===== src/rtl/ringosc_pkg.sv =====
// Shared types and constants for the ring-oscillator frequency meter.
package ringosc_pkg;

  typedef enum logic [1:0] {
    IDLE    = 2'd0,
    MEASURE = 2'd1,
    DONE    = 2'd2
  } state_t;

  localparam int WIN_BASE_LOG2 = 4;
  localparam int WIN_W         = 20;

  typedef logic [WIN_W-1:0] win_t;

  // Window length in clk cycles: 2^(sel + WIN_BASE_LOG2), 16 .. 524288.
  function automatic win_t win_cycles(input logic [3:0] sel);
    return win_t'(1) << (32'(sel) + WIN_BASE_LOG2);
  endfunction

endpackage


===== src/rtl/ringosc_edge_sync.sv =====
// Two-flop synchronizer plus registered rising-edge detector for an
// input that is asynchronous to clk.
module ringosc_edge_sync
  import ringosc_pkg::*;
(
  input  logic clk,
  input  logic rst,
  input  logic async_in,
  output logic edge_pulse
);

  logic r_meta;
  logic r_sync;
  logic r_prev;
  logic r_pulse;

  always_ff @(posedge clk) begin
    if (rst) begin
      r_meta  <= 1'b0;
      r_sync  <= 1'b0;
      r_prev  <= 1'b0;
      r_pulse <= 1'b0;
    end else begin
      r_meta  <= async_in;
      r_sync  <= r_meta;
      r_prev  <= r_sync;
      r_pulse <= r_sync & ~r_prev;
    end
  end

  assign edge_pulse = r_pulse;

endmodule


===== src/rtl/ringosc_freq_meter.sv =====
// Counts ring-oscillator rising edges over a 2^(win_sel+4)-cycle window.
// Define RINGOSC_FREQ_METER_CONT_EN for back-to-back continuous windows.
module ringosc_freq_meter
  import ringosc_pkg::*;
#(
  parameter int CNT_W = 16
) (
  input  logic             clk,
  input  logic             rst,
  input  logic             osc_in,
  input  logic             start,
  input  logic [3:0]       win_sel,
  input  logic [1:0]       byte_sel,
  output logic             busy,
  output logic             done,
  output logic [CNT_W-1:0] result,
  output logic             overflow,
  output logic [7:0]       byte_out
);

  localparam logic [CNT_W-1:0] CNT_MAX = '1;

  state_t           r_state;
  win_t             r_win;
  logic [CNT_W-1:0] r_cnt;
  logic             r_flag;
  logic [CNT_W-1:0] r_result;
  logic             r_ovf;
  logic             r_done;
  logic             r_busy;
`ifdef RINGOSC_FREQ_METER_CONT_EN
  logic [3:0]       r_wsel;
`endif

  logic             w_edge;
  logic             w_at_max;
  logic [CNT_W-1:0] w_cnt_next;
  logic             w_flag_next;
  logic [31:0]      w_ext;

  ringosc_edge_sync u_sync (
    .clk        (clk),
    .rst        (rst),
    .async_in   (osc_in),
    .edge_pulse (w_edge)
  );

  // Saturating edge count; an edge seen at full scale latches the flag.
  assign w_at_max    = (r_cnt == CNT_MAX);
  assign w_cnt_next  = (w_edge && !w_at_max) ? r_cnt + 1'b1 : r_cnt;
  assign w_flag_next = r_flag | (w_edge & w_at_max);

  always_ff @(posedge clk) begin
    if (rst) begin
      r_state  <= IDLE;
      r_win    <= '0;
      r_cnt    <= '0;
      r_flag   <= 1'b0;
      r_result <= '0;
      r_ovf    <= 1'b0;
      r_done   <= 1'b0;
      r_busy   <= 1'b0;
`ifdef RINGOSC_FREQ_METER_CONT_EN
      r_wsel   <= '0;
`endif
    end else begin
      r_done <= 1'b0;
      case (r_state)
        IDLE: begin
          if (start) begin
            r_state <= MEASURE;
            r_busy  <= 1'b1;
            r_win   <= win_cycles(win_sel);
            r_cnt   <= '0;
            r_flag  <= 1'b0;
`ifdef RINGOSC_FREQ_METER_CONT_EN
            r_wsel  <= win_sel;
`endif
          end
        end
        MEASURE: begin
          r_cnt  <= w_cnt_next;
          r_flag <= w_flag_next;
          if (r_win == win_t'(1)) begin
            r_state  <= DONE;
            r_busy   <= 1'b0;
            r_done   <= 1'b1;
            r_result <= w_cnt_next;
            r_ovf    <= w_flag_next;
          end else begin
            r_win <= r_win - win_t'(1);
          end
        end
        DONE: begin
`ifdef RINGOSC_FREQ_METER_CONT_EN
          r_state <= MEASURE;
          r_busy  <= 1'b1;
          r_win   <= win_cycles(r_wsel);
          r_cnt   <= '0;
          r_flag  <= 1'b0;
`else
          r_state <= IDLE;
`endif
        end
        default: begin
          r_state <= IDLE;
          r_busy  <= 1'b0;
        end
      endcase
    end
  end

  assign busy     = r_busy;
  assign done     = r_done;
  assign result   = r_result;
  assign overflow = r_ovf;

  // Only four bytes are addressable, so a 32-bit zero-extended view suffices.
  assign w_ext = 32'(r_result);

  always_comb begin
    byte_out = 8'd0;
    case (byte_sel)
      2'd0:    byte_out = w_ext[7:0];
      2'd1:    byte_out = w_ext[15:8];
      2'd2:    byte_out = w_ext[23:16];
      default: byte_out = w_ext[31:24];
    endcase
  end

endmodule

===== config.mk =====
export PLATFORM = asap7
export DESIGN_NAME = ringosc_freq_meter
export DESIGN_NICKNAME = d
export VERILOG_FILES = /design/src/rtl/ringosc_pkg.sv /design/src/rtl/ringosc_edge_sync.sv /design/src/rtl/ringosc_freq_meter.sv
export SDC_FILE = /design/constraint.sdc
export NUM_CORES = 1
export LEC_CHECK = 0
export BUFFER_PORTS_ARGS = -buffer_cell BUFx3_ASAP7_75t_R
export CAP_MARGIN = 20
export CORE_ASPECT_RATIO = 0.6
export CORE_MARGIN = 1.5
export CORE_UTILIZATION = 54
export CORNER = WC
export DETAILED_ROUTE_END_ITERATION = 16
export PLACE_DENSITY = 0.78
export SYNTH_ARGS = -nofsm -noshare
export SYNTH_HDL_FRONTEND = slang
export SYNTH_SLANG_ARGS = --single-unit

===== constraint.sdc =====
# times in ps, capacitances in fF
create_clock -name clk -period 480 [get_ports clk]
set_clock_uncertainty 15 [all_clocks]
set_input_delay 72 -clock clk [delete_from_list [all_inputs] [get_ports clk]]
set_output_delay 72 -clock clk [all_outputs]
set_load 10 [all_outputs]

==> reports/results.ini, run 1 <==
[outcome]
status=finished, final reports clean

[logic_synthesis]
share_of_synthesized_registers_carrying_an_async_set_or_reset_pct=0
synth-warning-count=1
synth_most_common_cell=DFFHQNx1_ASAP7_75t_R
ys_types=30
synth_top_cell_by_area=DFFHQNx1_ASAP7_75t_R
synth_commonest_cells=DFFHQNx1_ASAP7_75t_R (62), INVx1_ASAP7_75t_R (48), BUFx2_ASAP7_75t_R (46)
synth.net_count=475
postSynth.topFlopCell=DFFHQNx1_ASAP7_75t_R
synth_cells=465
synth.cell_area_um2=55.4
post_synth_main_area_contributors=DFFHQNx1_ASAP7_75t_R (33%), BUFx2_ASAP7_75t_R (6.1%), AO21x1_ASAP7_75t_R (5.1%)
synth-seq-area-share_pct=32.6
ys_seq_elements=62
synthesis.area_per_instance_um2=0.119
proportion_of_netlist_area_held_by_the_largest_area_contributor_pct=32.6

[sta]
finalWorstSetupSlack_ps=11.1
max_slew.worst_pin.slew_ps=164
min_period_over_period_pct=97.7
final_max_slew_viol_count=0
maxSlewHeadroom_pct=48.6
f_max_ghz=2.13
finalCriticalPeriod_ps=469
rsz0062_at_grt=false
hold_viol=0
timing.setup.tns_ps=0
setup_viol=0

[worst_setup_path]
critical-path-top-delay-family=simple AND/OR/NAND/NOR gates
critical_path.slowest_cell=DFFHQNx1_ASAP7_75t_R
rrSetupSlack_ps=11
critical_path.n_buffers_inverters=1
worstPathCellList=AND4x1 > BUFx2 > AND4x1 > AND3x1 > OAI21x1 > AOI221x1
cp_data_arrival_time_ps=518
timing.rr.start=r_win[0]$_SDFFE_PP0P_
max_incr_delay_on_cp_ps=113
dominant_cell_type_by_count_on_the_critical_path=AND4x1_ASAP7_75t_R
required_time_worst_endpoint_ps=529
regToRegEndpoint=r_win[15]$_SDFFE_PP0P_
reg2reg_depth=6
critical_path_type=reg2reg
highest_net_fanout_along_the_worst_path=6
worstSetupEndpointType=flip-flop
startpoint_type=flip-flop

[global_route]
first_pass_grt_wire_length_um=1960
globalRouteOverflowTotal=0
via_count_of_the_first_global_routing_pass=3965
globalRouteTotalUtil_pct=8.51
largest_net_degree_at_the_start_of_global_routing=25

[pwr]
cellLeakagePower_uw=0.817
p_per_area_nw_per_um2=5270
power_switching_share_pct=31.9
cell_internal_pwr_uw=220
pwr-share-seq_pct=41.0
switching_power_uw=103
comb_power_share_pct=30.8
worst_ir_drop_vdd_mv=1.49
p_clk_share_pct=28.2

[clocking]
cts.sink_count=62
clk_path_buf_depth=2
clk_pin_slew_ps=32
htreeDepth=3
numCtsBuffers=9
cts.root.buffer_cell=BUFx4_ASAP7_75t_R
tritoncts=built
later_pin_clock_latency_in_the_skew_report_ps=92

[detailed_routing]
1st_pass_router_iterations=4
initialDrtViolationCount=122
avgViaCountPerCell=7.97
route.antenna.remaining_nets=0
total_vias_in_the_final_route=4559
detail_route.wirelength_um=1230
drt-wirelength-per-cell_um=2.15
wl_m4_um=165
m2Wirelength_um=506
remaining_drc_errors=0
wl_m3_um=526

[finish]
final_cell_area_um2=61.5
insertedDiodeCount=0
num-nets-final=521
area_growth_syn_to_layout_pct=11.1
post_route_cells_drive_above_1_share_pct=35.9

[die]
initial_core_util_pct=56.3
floorplan.rows=28
floorplan.die.width_um=16.1
die_h_um=10.8
core_area_um2=98.4
floorplan.io_pins=37
floorplan_die_area_um2=174

[min_path]
end_point_of_the_worst_hold_path=u_sync.r_meta$_SDFF_PP0_
hold_path.startpoint=osc_in
min_path_type=in2reg
whs_path_depth=3

[placed_design]
placement.setup.worst_slack_ps=18.9
globalplace.congestion=0.621
detailed_place_hpwl_um=944
numPortBuffers=36
placement.cell_area_um2=59.6

[job]
timing.max_cap.violations=0

state kept, by name (all words and copies together) (netlist names), 2 cells and up:
name	cells
r_win	20
r_cnt	16
result	16
r_state	2
how the worst max path moves through the flow:
| stage | startpoint | to | slack, ps | cells after the start |
|---|---|---|---|---|
| after floorplan | u_sync.edge_pulse$_SDFF_PP0_ | result[12]$_SDFFE_PP0P_ | 0.8 | 8 |
| after global placement | r_cnt[3]$_SDFFE_PP0P_ | result[12]$_SDFFE_PP0P_ | 26 | 5 |
| after detailed placement | r_cnt[3]$_SDFFE_PP0P_ | result[12]$_SDFFE_PP0P_ | 19 | 5 |
| after CTS | r_cnt[3]$_SDFFE_PP0P_ | result[12]$_SDFFE_PP0P_ | 16 | 5 |
| after global routing | r_win[0]$_SDFFE_PP0P_ | r_win[15]$_SDFFE_PP0P_ | 0.7 | 6 |
| final | r_win[0]$_SDFFE_PP0P_ | r_win[15]$_SDFFE_PP0P_ | 11 | 6 |
power by group through the flow:
| stage | Combinational, uW | Sequential (uW) | Clock (uW) |
|---|---|---|---|
| 6_report | 99.9 | 133 | 91.5 |
| 5_1_grt | 104 | 133 | 95.8 |
| 4_1_cts | 98.6 | 133 | 92.2 |
| 3_5_place_dp | 98.0 | 137 | 0 |
| 3_3_place_gp | 97.0 | 137 | 0 |
| 2_1_floorplan | 79.8 | 139 | 0 |
worst reg2reg max path: stages (launching register included):
cell	delay [ps]
DFFHQNx1_ASAP7_75t_R	113
AND4x1_ASAP7_75t_R	85
BUFx2_ASAP7_75t_R	54
AND4x1_ASAP7_75t_R	80
AND3x1_ASAP7_75t_R	51
OAI21x1_ASAP7_75t_R	17
AOI221x1_ASAP7_75t_R	28
repair_timing:
| action | 4_1_cts | 5_1_grt |
|---|---|---|
| endpoints found under the hold margin | 5 | 0 |
| resized for setup | 0 | 1 |
| setup buffers | 0 | 0 |
| setup endpoints to repair | 0 | 2 |
| hold buffers | 2 | 0 |
final cells by class:
cell class | instances | area, um^2
fill | 524 | 36.8
multi-input combinational | 301 | 30.9
sequential | 62 | 18.1
timing repair buffer | 89 | 7.06
inverter | 48 | 2.11
tap | 56 | 1.63
clock buffer | 14 | 1.59
clock inverter | 2 | 0.146
cell usage in the layout (no fill, tap or decap), drive strengths merged:
master and n:
AND5 8, AOI21 18, NAND3 3, OA21 21, OAI22 3, AO221 6, OAI21 12, AO21 32
INV 50, NAND2 24, AO22 1, AOI211 5, BUF 103, OA211 22, AND3 27, XNOR2 3
NOR2 25, AND2 23, OR5 2, OR4 11, AOI221 1, AO32 15, OR2 7, AND4 19
DFFHQN 62, OR3 13
per-layer routing:
| metal | share of wire (%) | up-vias | GRT usage (%) |
|---|---|---|---|
| M7 | 0 | - | 0 |
| M6 | 0 | 0 | 0 |
| M5 | 2.7 | 2 | 2.06 |
| M4 | 13 | 57 | 3.01 |
| M3 | 43 | 371 | 14.3 |
| M2 | 41 | 2397 | 22.3 |
| M1 | - | 1732 | - |
kinds of logic after synthesis:
kind of cell | share of synthesized area, %
compound gates | 27.6
simple gates | 27.3
flops | 32.6
buf+inv | 11.6
xor+xnor | 0.868
stage by stage:
stage / total power (uW) / hold WS [ps] / std cells / utilization (%)
detailed placement: 235 / 57.7 / 554 / 60.6
global placement: 234 / 57.8 / 554 / 60.6
finish: 324 / 15.8 / 572 / 62.6
global route: 333 / 9.78 / 572 / 62.6
floorplan: 219 / 56.7 / 465 / -
CTS: 323 / 13.7 / 572 / 62.5
(Power assumes the default switching activity.)
==> inputs of run 2 (changes only) <==
- SYNTH_HIERARCHICAL: default -> 1
- SYNTH_MINIMUM_KEEP_SIZE: default -> 0
==> run 2 against run 1 <==
  * Final cell count fell by 3.8%
  * First-iteration DRC count rose by 21%
  * Worst setup slack got worse by 2.1 ps
  * Area after synthesis rose by 0.58%
  * Routed wire length fell by 7.1%
  * Sequential share of layout area barely moved
  * Maximum frequency fell by 0.44%
  * Critical path type unchanged
  * Critical endpoint is now r_win[18]$_SDFFE_PP0P_
  * Largest cell class unchanged
  * Largest power group unchanged
==> reports/results.ini, run 2 <==
[clocking]
tritoncts=built  ; unchanged
later_pin_clock_latency_in_the_skew_report_ps=91  ; was 92 ps
clk_pin_slew_ps=35  ; was 32 ps
cts.root.buffer_cell=BUFx4_ASAP7_75t_R  ; unchanged
cts_setup_buffers=0  ; unchanged
clk_path_buf_depth=2  ; unchanged
numCtsBuffers=9  ; unchanged
cts.sink_count=62  ; unchanged
htreeDepth=3  ; unchanged

[worst_setup_path]
critical_path_type=reg2reg  ; unchanged
highest_net_fanout_along_the_worst_path=8  ; was 6
worstSetupEndpointType=flip-flop  ; unchanged
max_incr_delay_on_cp_ps=95  ; was 113 ps
critical_path.n_buffers_inverters=0  ; was 1
timing.rr.start=r_win[2]$_SDFFE_PP0P_  ; was r_win[0]$_SDFFE_PP0P_
worstPathCellList=AND4x2 > AND2x4 > AND5x2 > AOI211x1 > OR4x1 > OA211x2  ; was AND4x1 > BUFx2 > AND4x1 > AND3x1 > OAI21x1 > AOI221x1
required_time_worst_endpoint_ps=550  ; was 529 ps
cp_data_arrival_time_ps=541  ; was 518 ps
critical_path.slowest_cell=DFFHQNx1_ASAP7_75t_R  ; unchanged
startpoint_type=flip-flop  ; unchanged
critical-path-top-delay-family=simple AND/OR/NAND/NOR gates  ; unchanged
timing.critical_path.from=r_win[2]$_SDFFE_PP0P_  ; was r_win[0]$_SDFFE_PP0P_

[sta]
setup_viol=0  ; unchanged
rsz0062_at_grt=false  ; unchanged
hold_viol=0  ; unchanged
f_max_ghz=2.12  ; was 2.13 GHz
max_slew.worst_pin.slew_ps=247  ; was 164 ps
finalWorstSetupSlack_ps=9.01  ; was 11.1 ps
maxSlewHeadroom_pct=22.9  ; was 48.6%
finalCriticalPeriod_ps=471  ; was 469 ps
min_period_over_period_pct=98.1  ; was 97.7%
final_max_slew_viol_count=0  ; unchanged

[logic_synthesis]
synth_most_common_cell=DFFHQNx1_ASAP7_75t_R  ; unchanged
synth_commonest_cells=DFFHQNx1_ASAP7_75t_R (62), INVx1_ASAP7_75t_R (51), AND2x2_ASAP7_75t_R (35)  ; was DFFHQNx1_ASAP7_75t_R (62), INVx1_ASAP7_75t_R (48), BUFx2_ASAP7_75t_R (46)
ys_seq_elements=62  ; unchanged
synth_comb_area_leader=simple AND/OR/NAND/NOR gates  ; was compound AO/OA/AOI/OAI gates
synthSimpleGateAreaFrac_pct=28.4  ; was 27.3%
synth-adder-area-share_pct=0  ; unchanged
postSynth.topFlopCell=DFFHQNx1_ASAP7_75t_R  ; unchanged
synth.cell_area_um2=55.7  ; was 55.4 um^2
post_synth_main_area_contributors=DFFHQNx1_ASAP7_75t_R (32%), AND2x2_ASAP7_75t_R (5.5%), NAND2x1_ASAP7_75t_R (4.6%)  ; was DFFHQNx1_ASAP7_75t_R (33%), BUFx2_ASAP7_75t_R (6.1%), AO21x1_ASAP7_75t_R (5.1%)
synthesis.area_per_instance_um2=0.124  ; was 0.119 um^2
compound_gate_portion_of_the_synthesized_area_pct=23.3  ; was 27.6%
synth_cells=451  ; was 465
synth.net_count=461  ; was 475
ys_types=41  ; was 30
share_of_synthesized_registers_carrying_an_async_set_or_reset_pct=0  ; unchanged
synth-warning-count=33  ; was 1
synth-seq-area-share_pct=32.4  ; was 32.6%
synth_top_cell_by_area=DFFHQNx1_ASAP7_75t_R  ; unchanged
proportion_of_netlist_area_held_by_the_largest_area_contributor_pct=32.4  ; was 32.6%
synth-xor-area-share_pct=3.85  ; was 0.868%

[finish]
largest_register_ffs=20  ; unchanged
max_flop_register=r_win  ; unchanged
final_common_cell=DFFHQNx1_ASAP7_75t_R  ; unchanged
number_of_filler_instances_in_the_final_layout=513  ; was 524
final_cell_area_um2=61.5  ; about the same
utilization_pct=62.3  ; was 62.6%
num-nets-final=499  ; was 521
finalNonFillerCells=550  ; was 572
post_route_cells_drive_above_1_share_pct=40.7  ; was 35.9%
area_growth_syn_to_layout_pct=10.4  ; was 11.1%
most_used_cells_in_the_layout_excluding_fill_and_tap_cells=DFFHQNx1_ASAP7_75t_R (62), INVx1_ASAP7_75t_R (51), BUFx3_ASAP7_75t_R (40)  ; was DFFHQNx1_ASAP7_75t_R (62), BUFx2_ASAP7_75t_R (52), INVx1_ASAP7_75t_R (47)
insertedDiodeCount=0  ; unchanged

[global_route]
largest_net_degree_at_the_start_of_global_routing=29  ; was 25
globalRouteTotalUtil_pct=7.95  ; was 8.51%
first_pass_grt_wire_length_um=1830  ; was 1960 um
globalRouteOverflowTotal=0  ; unchanged
via_count_of_the_first_global_routing_pass=3737  ; was 3965

[pwr]
cellLeakagePower_uw=0.845  ; was 0.817 uW
p_per_area_nw_per_um2=5360  ; was 5270 nW/um^2
worst_ir_drop_vdd_mv=1.95  ; was 1.49 mV
finalPower_uw=330  ; was 324 uW

[die]
floorplan.die.width_um=16.1  ; about the same
die_h_um=10.9  ; was 10.8 um
floorplan_die_area_um2=175  ; was 174 um^2
core_area_um2=98.8  ; was 98.4 um^2
initial_core_util_pct=56.4  ; was 56.3%
floorplan.rows=28  ; unchanged
floorplan.io_pins=37  ; unchanged

[placed_design]
placement.cell_area_um2=59.1  ; was 59.6 um^2
numPortBuffers=36  ; unchanged
placement.setup.worst_slack_ps=14.4  ; was 18.9 ps
detailed_place_hpwl_um=862  ; was 944 um
number_of_cells_after_detailed_placement=533  ; was 554
globalplace.congestion=0.616  ; was 0.621

[detailed_routing]
initialDrtViolationCount=148  ; was 122
total_vias_in_the_final_route=4225  ; was 4559
route.antenna.remaining_nets=0  ; unchanged
detail_route.wirelength_um=1140  ; was 1230 um
drt-wirelength-per-cell_um=2.08  ; was 2.15 um
remaining_drc_errors=0  ; unchanged
avgViaCountPerCell=7.68  ; was 7.97
1st_pass_router_iterations=4  ; unchanged

[outcome]
status=finished, final reports clean  ; unchanged

[job]
timing.max_cap.violations=0  ; unchanged

[min_path]
min_path_type=in2reg  ; unchanged
hold_path.startpoint=osc_in  ; unchanged

-- run 2: routing by layer --
metal | up-vias | routed length [um] | global-route usage, %
M1 | 1620 | - | -
M2 | 2225 | 484 | 21.5
M3 | 334 | 478 | 12.9
M4 | 46 | 151 | 2.26
M5 | 0 | 30 | 2.24
M6 | 0 | 0 | 0
M7 | - | 0 | 0
-- run 2: report_power, final --
group / switching (uW) / total, uW / internal (uW)
Sequential: 3.91 / 131 / 127
Combinational: 45.1 / 84.7 / 38.9
Clock: 46.1 / 114 / 67.7
-- run 2: cell families after synthesis --
family,count (synthesis)
AOI/OAI and AO/OA,116
xor gates and xnor gates,13
buffers and inverters,100
DFF,62
and+or+nand+nor,160
-- run 2: worst reg2reg max path, stage delays in order, from the launching register on --
cell and delay (ps):
DFFHQNx1_ASAP7_75t_R 95, AND4x2_ASAP7_75t_R 76, AND2x4_ASAP7_75t_R 47, AND5x2_ASAP7_75t_R 79
AOI211x1_ASAP7_75t_R 36, OR4x1_ASAP7_75t_R 62, OA211x2_ASAP7_75t_R 55
-- run 2: final cells by class --
class	count	area (um^2)	area share, %
timing repair buffer	76	6.20	10.1
clock buffer	14	2.08	3.39
tap	56	1.63	2.65
sequential	62	18.1	29.4
multi-input combinational	289	31.1	50.6
inverter	51	2.23	3.63
clock inverter	2	0.175	0.284
-- run 2: path summary, 6_finish.rpt --
kind	endpoint	slack, ps	depth (start not counted)
max reg2reg	r_win[18]$_SDFFE_PP0P_	9	6
min	u_sync/r_meta$_SDFF_PP0_	17	3
max	r_win[18]$_SDFFE_PP0P_	9	6
min reg2reg	u_sync/r_sync$_SDFF_PP0_	58	1
-- run 2: timing repair --
item	in CTS	in global routing
gates resized for setup	0	1
endpoints found under the hold margin	1	0
endpoints found under the setup margin	0	8
hold buffers	1	0
-- run 2: metrics by stage --
stage / setup TNS (ps) / hold slack [ps]
2_1_floorplan: -28.1 / 49.8
3_3_place_gp: 0 / 56.9
3_5_place_dp: 0 / 57.7
4_1_cts: 0 / 14.0
5_1_grt: 0 / 9.73
6_report: 0 / 17.4
==> inputs of run 3 (changes only) <==
- CORE_UTILIZATION: 54 -> 40
- PLACE_DENSITY: 0.78 -> default
- clock period: 480 -> 430 ps (I/O delays scaled with it)
==> run 3 against run 2 <==
  * Critical endpoint is now r_cnt[7]$_SDFFE_PP0P_
  * Largest power group unchanged
  * The flow now finishes with violations (setup timing)
  * Die area up 26%
  * Maximum frequency up 4.0%
  * Total power up 8.5%
  * Sequential cell count unchanged
  * Sequential share of layout area down 2.0 points
  * Critical path type unchanged
  * Clock power down 11%
  * Critical path depth up 1
==> reports/results.ini, run 3 (same netlist as run 2, synthesis figures left out) <==
[global_route]
largest_net_degree_at_the_start_of_global_routing=27  ; was 29
globalRouteTotalUtil_pct=6.84  ; was 7.95%
first_pass_grt_wire_length_um=1930  ; was 1830 um
via_count_of_the_first_global_routing_pass=3776  ; was 3737
globalRouteOverflowTotal=0  ; unchanged

[detailed_routing]
wl_m4_um=128  ; was 151 um
route.antenna.remaining_nets=0  ; unchanged
total_vias_in_the_final_route=4294  ; was 4225
remaining_drc_errors=0  ; unchanged
wl_m3_um=507  ; was 478 um
initialDrtViolationCount=69  ; was 148
detail_route.wirelength_um=1270  ; was 1140 um
m2Wirelength_um=603  ; was 484 um
drt-wirelength-per-cell_um=2.10  ; was 2.08 um
avgViaCountPerCell=7.13  ; was 7.68
1st_pass_router_iterations=4  ; unchanged

[sta]
maxSlewHeadroom_pct=44.3  ; was 22.9%
setup_viol=25  ; was 0
rsz0062_at_grt=true  ; was false
fin_worst_hold_slack_ps=9.27  ; was 17.4 ps
timing.setup.tns_ps=-286  ; was 0 ps
finalWorstSetupSlack_ps=-22.7  ; was 9.01 ps
finalCriticalPeriod_ps=453  ; was 471 ps
max_slew.worst_pin.slew_ps=178  ; was 247 ps
final_max_slew_viol_count=0  ; unchanged
hold_viol=0  ; unchanged
min_period_over_period_pct=105  ; was 98.1%
f_max_ghz=2.21  ; was 2.12 GHz

[placed_design]
numPortBuffers=36  ; unchanged
placement.setup.worst_slack_ps=-26.5  ; was 14.4 ps
detailed_place_hpwl_um=909  ; was 862 um
globalplace.congestion=0.565  ; was 0.616

[worst_setup_path]
cp.depth=7  ; was 6
worstPathCellList=OR4x2 > BUFx3 > OR4x2 > OR2x6 > AO21x1 > OR3x1 > NAND2x1  ; was AND4x2 > AND2x4 > AND5x2 > AOI211x1 > OR4x1 > OA211x2
highest_net_fanout_along_the_worst_path=3  ; was 8
required_time_worst_endpoint_ps=485  ; was 550 ps
critical_path.slowest_cell=DFFHQNx1_ASAP7_75t_R  ; unchanged
max_incr_delay_on_cp_ps=85  ; was 95 ps
reg2reg_depth=7  ; was 6
critical_path.n_buffers_inverters=1  ; was 0
startpoint_type=flip-flop  ; unchanged
critical_path_type=reg2reg  ; unchanged
critical-path-top-delay-family=simple AND/OR/NAND/NOR gates  ; unchanged
cp_data_arrival_time_ps=507  ; was 541 ps
worstSetupEndpointType=flip-flop  ; unchanged
dominant_cell_type_by_count_on_the_critical_path=OR4x2_ASAP7_75t_R

[die]
floorplan.die.width_um=18.2  ; was 16.1 um
core_area_um2=135  ; was 98.8 um^2
floorplan_die_area_um2=221  ; was 175 um^2
initial_core_util_pct=41.2  ; was 56.4%
floorplan.rows=33  ; was 28
die_h_um=12.1  ; was 10.9 um
floorplan.io_pins=37  ; unchanged

[clocking]
clk_path_buf_depth=2  ; unchanged
cts.root.buffer_cell=BUFx4_ASAP7_75t_R  ; unchanged
tritoncts=built  ; unchanged
clk_pin_slew_ps=31  ; was 35 ps
htreeDepth=3  ; unchanged
cts.sink_count=62  ; unchanged
numCtsBuffers=9  ; unchanged
later_pin_clock_latency_in_the_skew_report_ps=92  ; was 91 ps

[finish]
num-nets-final=541  ; was 499
largest_register_ffs=20  ; unchanged
max_flop_register=r_win  ; unchanged
final_common_cell=BUFx2_ASAP7_75t_R  ; was DFFHQNx1_ASAP7_75t_R
area_growth_syn_to_layout_pct=18.3  ; was 10.4%
post_route_cells_drive_above_1_share_pct=46.8  ; was 40.7%
insertedDiodeCount=0  ; unchanged
utilization_pct=48.8  ; was 62.3%
most_used_cells_in_the_layout_excluding_fill_and_tap_cells=BUFx2_ASAP7_75t_R (63), DFFHQNx1_ASAP7_75t_R (62), INVx1_ASAP7_75t_R (51)  ; was DFFHQNx1_ASAP7_75t_R (62), INVx1_ASAP7_75t_R (51), BUFx3_ASAP7_75t_R (40)

[outcome]
failed_checks=setup timing
status=finished, violations left  ; was finished, final reports clean

[pwr]
worst_ir_drop_vdd_mv=1.51  ; was 1.95 mV
finalPower_uw=358  ; was 330 uW
cellLeakagePower_uw=0.934  ; was 0.845 uW
p_per_area_nw_per_um2=5430  ; was 5360 nW/um^2

[min_path]
min_path_type=in2reg  ; unchanged
whs_path_depth=3  ; unchanged

[job]
timing.max_cap.violations=0  ; unchanged

==> run 3: changes by cell type in the layout (fill, tap and decap cells not counted), moves of 3 or more <==
cell	previous run	this run
BUFx6f_ASAP7_75t_R	1	6
BUFx2_ASAP7_75t_R	35	63
BUFx3_ASAP7_75t_R	40	47
AND3x2_ASAP7_75t_R	0	3
AND3x1_ASAP7_75t_R	22	19
==> run 3: worst reg2reg max path, stage by stage (launching register included) <==
cell and delay (ps):
DFFHQNx1_ASAP7_75t_R 85, OR4x2_ASAP7_75t_R 79, BUFx3_ASAP7_75t_R 34, OR4x2_ASAP7_75t_R 72
OR2x6_ASAP7_75t_R 44, AO21x1_ASAP7_75t_R 35, OR3x1_ASAP7_75t_R 49, NAND2x1_ASAP7_75t_R 19
==> run 3: power breakdown <==
| group | switching [uW] | leakage, uW | total [uW] | internal, uW |
|---|---|---|---|---|
| combinational | 54.4 | 0.745 | 110 | 54.4 |
| clock | 49.5 | 0.0292 | 102 | 52.8 |
| sequential | 3.67 | 0.160 | 146 | 142 |
==> run 3: layout make-up <==
type	count	area, um^2
fill	700	69.3
sequential	62	18.1
tap	66	1.92
clock buffer	14	1.59
inverter	51	2.23
clock inverter	2	0.146
multi-input combinational	289	31.8
timing repair buffer	118	10.2
==> run 3: path summary, 6_finish.rpt <==
check,from,to,slack (ps)
max,r_cnt[3]$_SDFFE_PP0P_,r_cnt[7]$_SDFFE_PP0P_,-23
min,osc_in,u_sync/r_meta$_SDFF_PP0_,9
max reg2reg,r_cnt[3]$_SDFFE_PP0P_,r_cnt[7]$_SDFFE_PP0P_,-23
min reg2reg,u_sync/r_meta$_SDFF_PP0_,u_sync/r_sync$_SDFF_PP0_,58
==> run 3: routing by layer <==
metal | GRT usage [%] | vias up | share of wire (%)
M1 | - | 1702 | -
M2 | 18.7 | 2314 | 48
M3 | 11.0 | 246 | 40
M4 | 2.42 | 32 | 10
M5 | 1.54 | 0 | 2.1
M6 | 0 | 0 | 0
M7 | 0 | - | 0
==> run 3: stage by stage <==
| step | area, um^2 | std cells |
|---|---|---|
| CTS | 64.5 | 595 |
| global placement | 61.7 | 568 |
| finish | 65.9 | 602 |
| floorplan | 56.2 | 451 |
| global route | 65.9 | 602 |
| detailed placement | 61.7 | 568 |
==> run 3: timing repair <==
item | CTS | global route
cloned | 1 | 2
pin swaps | 19 | 24
endpoints found under the setup margin | 40 | 49
hold buffers | 1 | 0
resized for setup | 9 | 20
setup buffers | 9 | 6
hold endpoints to repair | 1 | 0
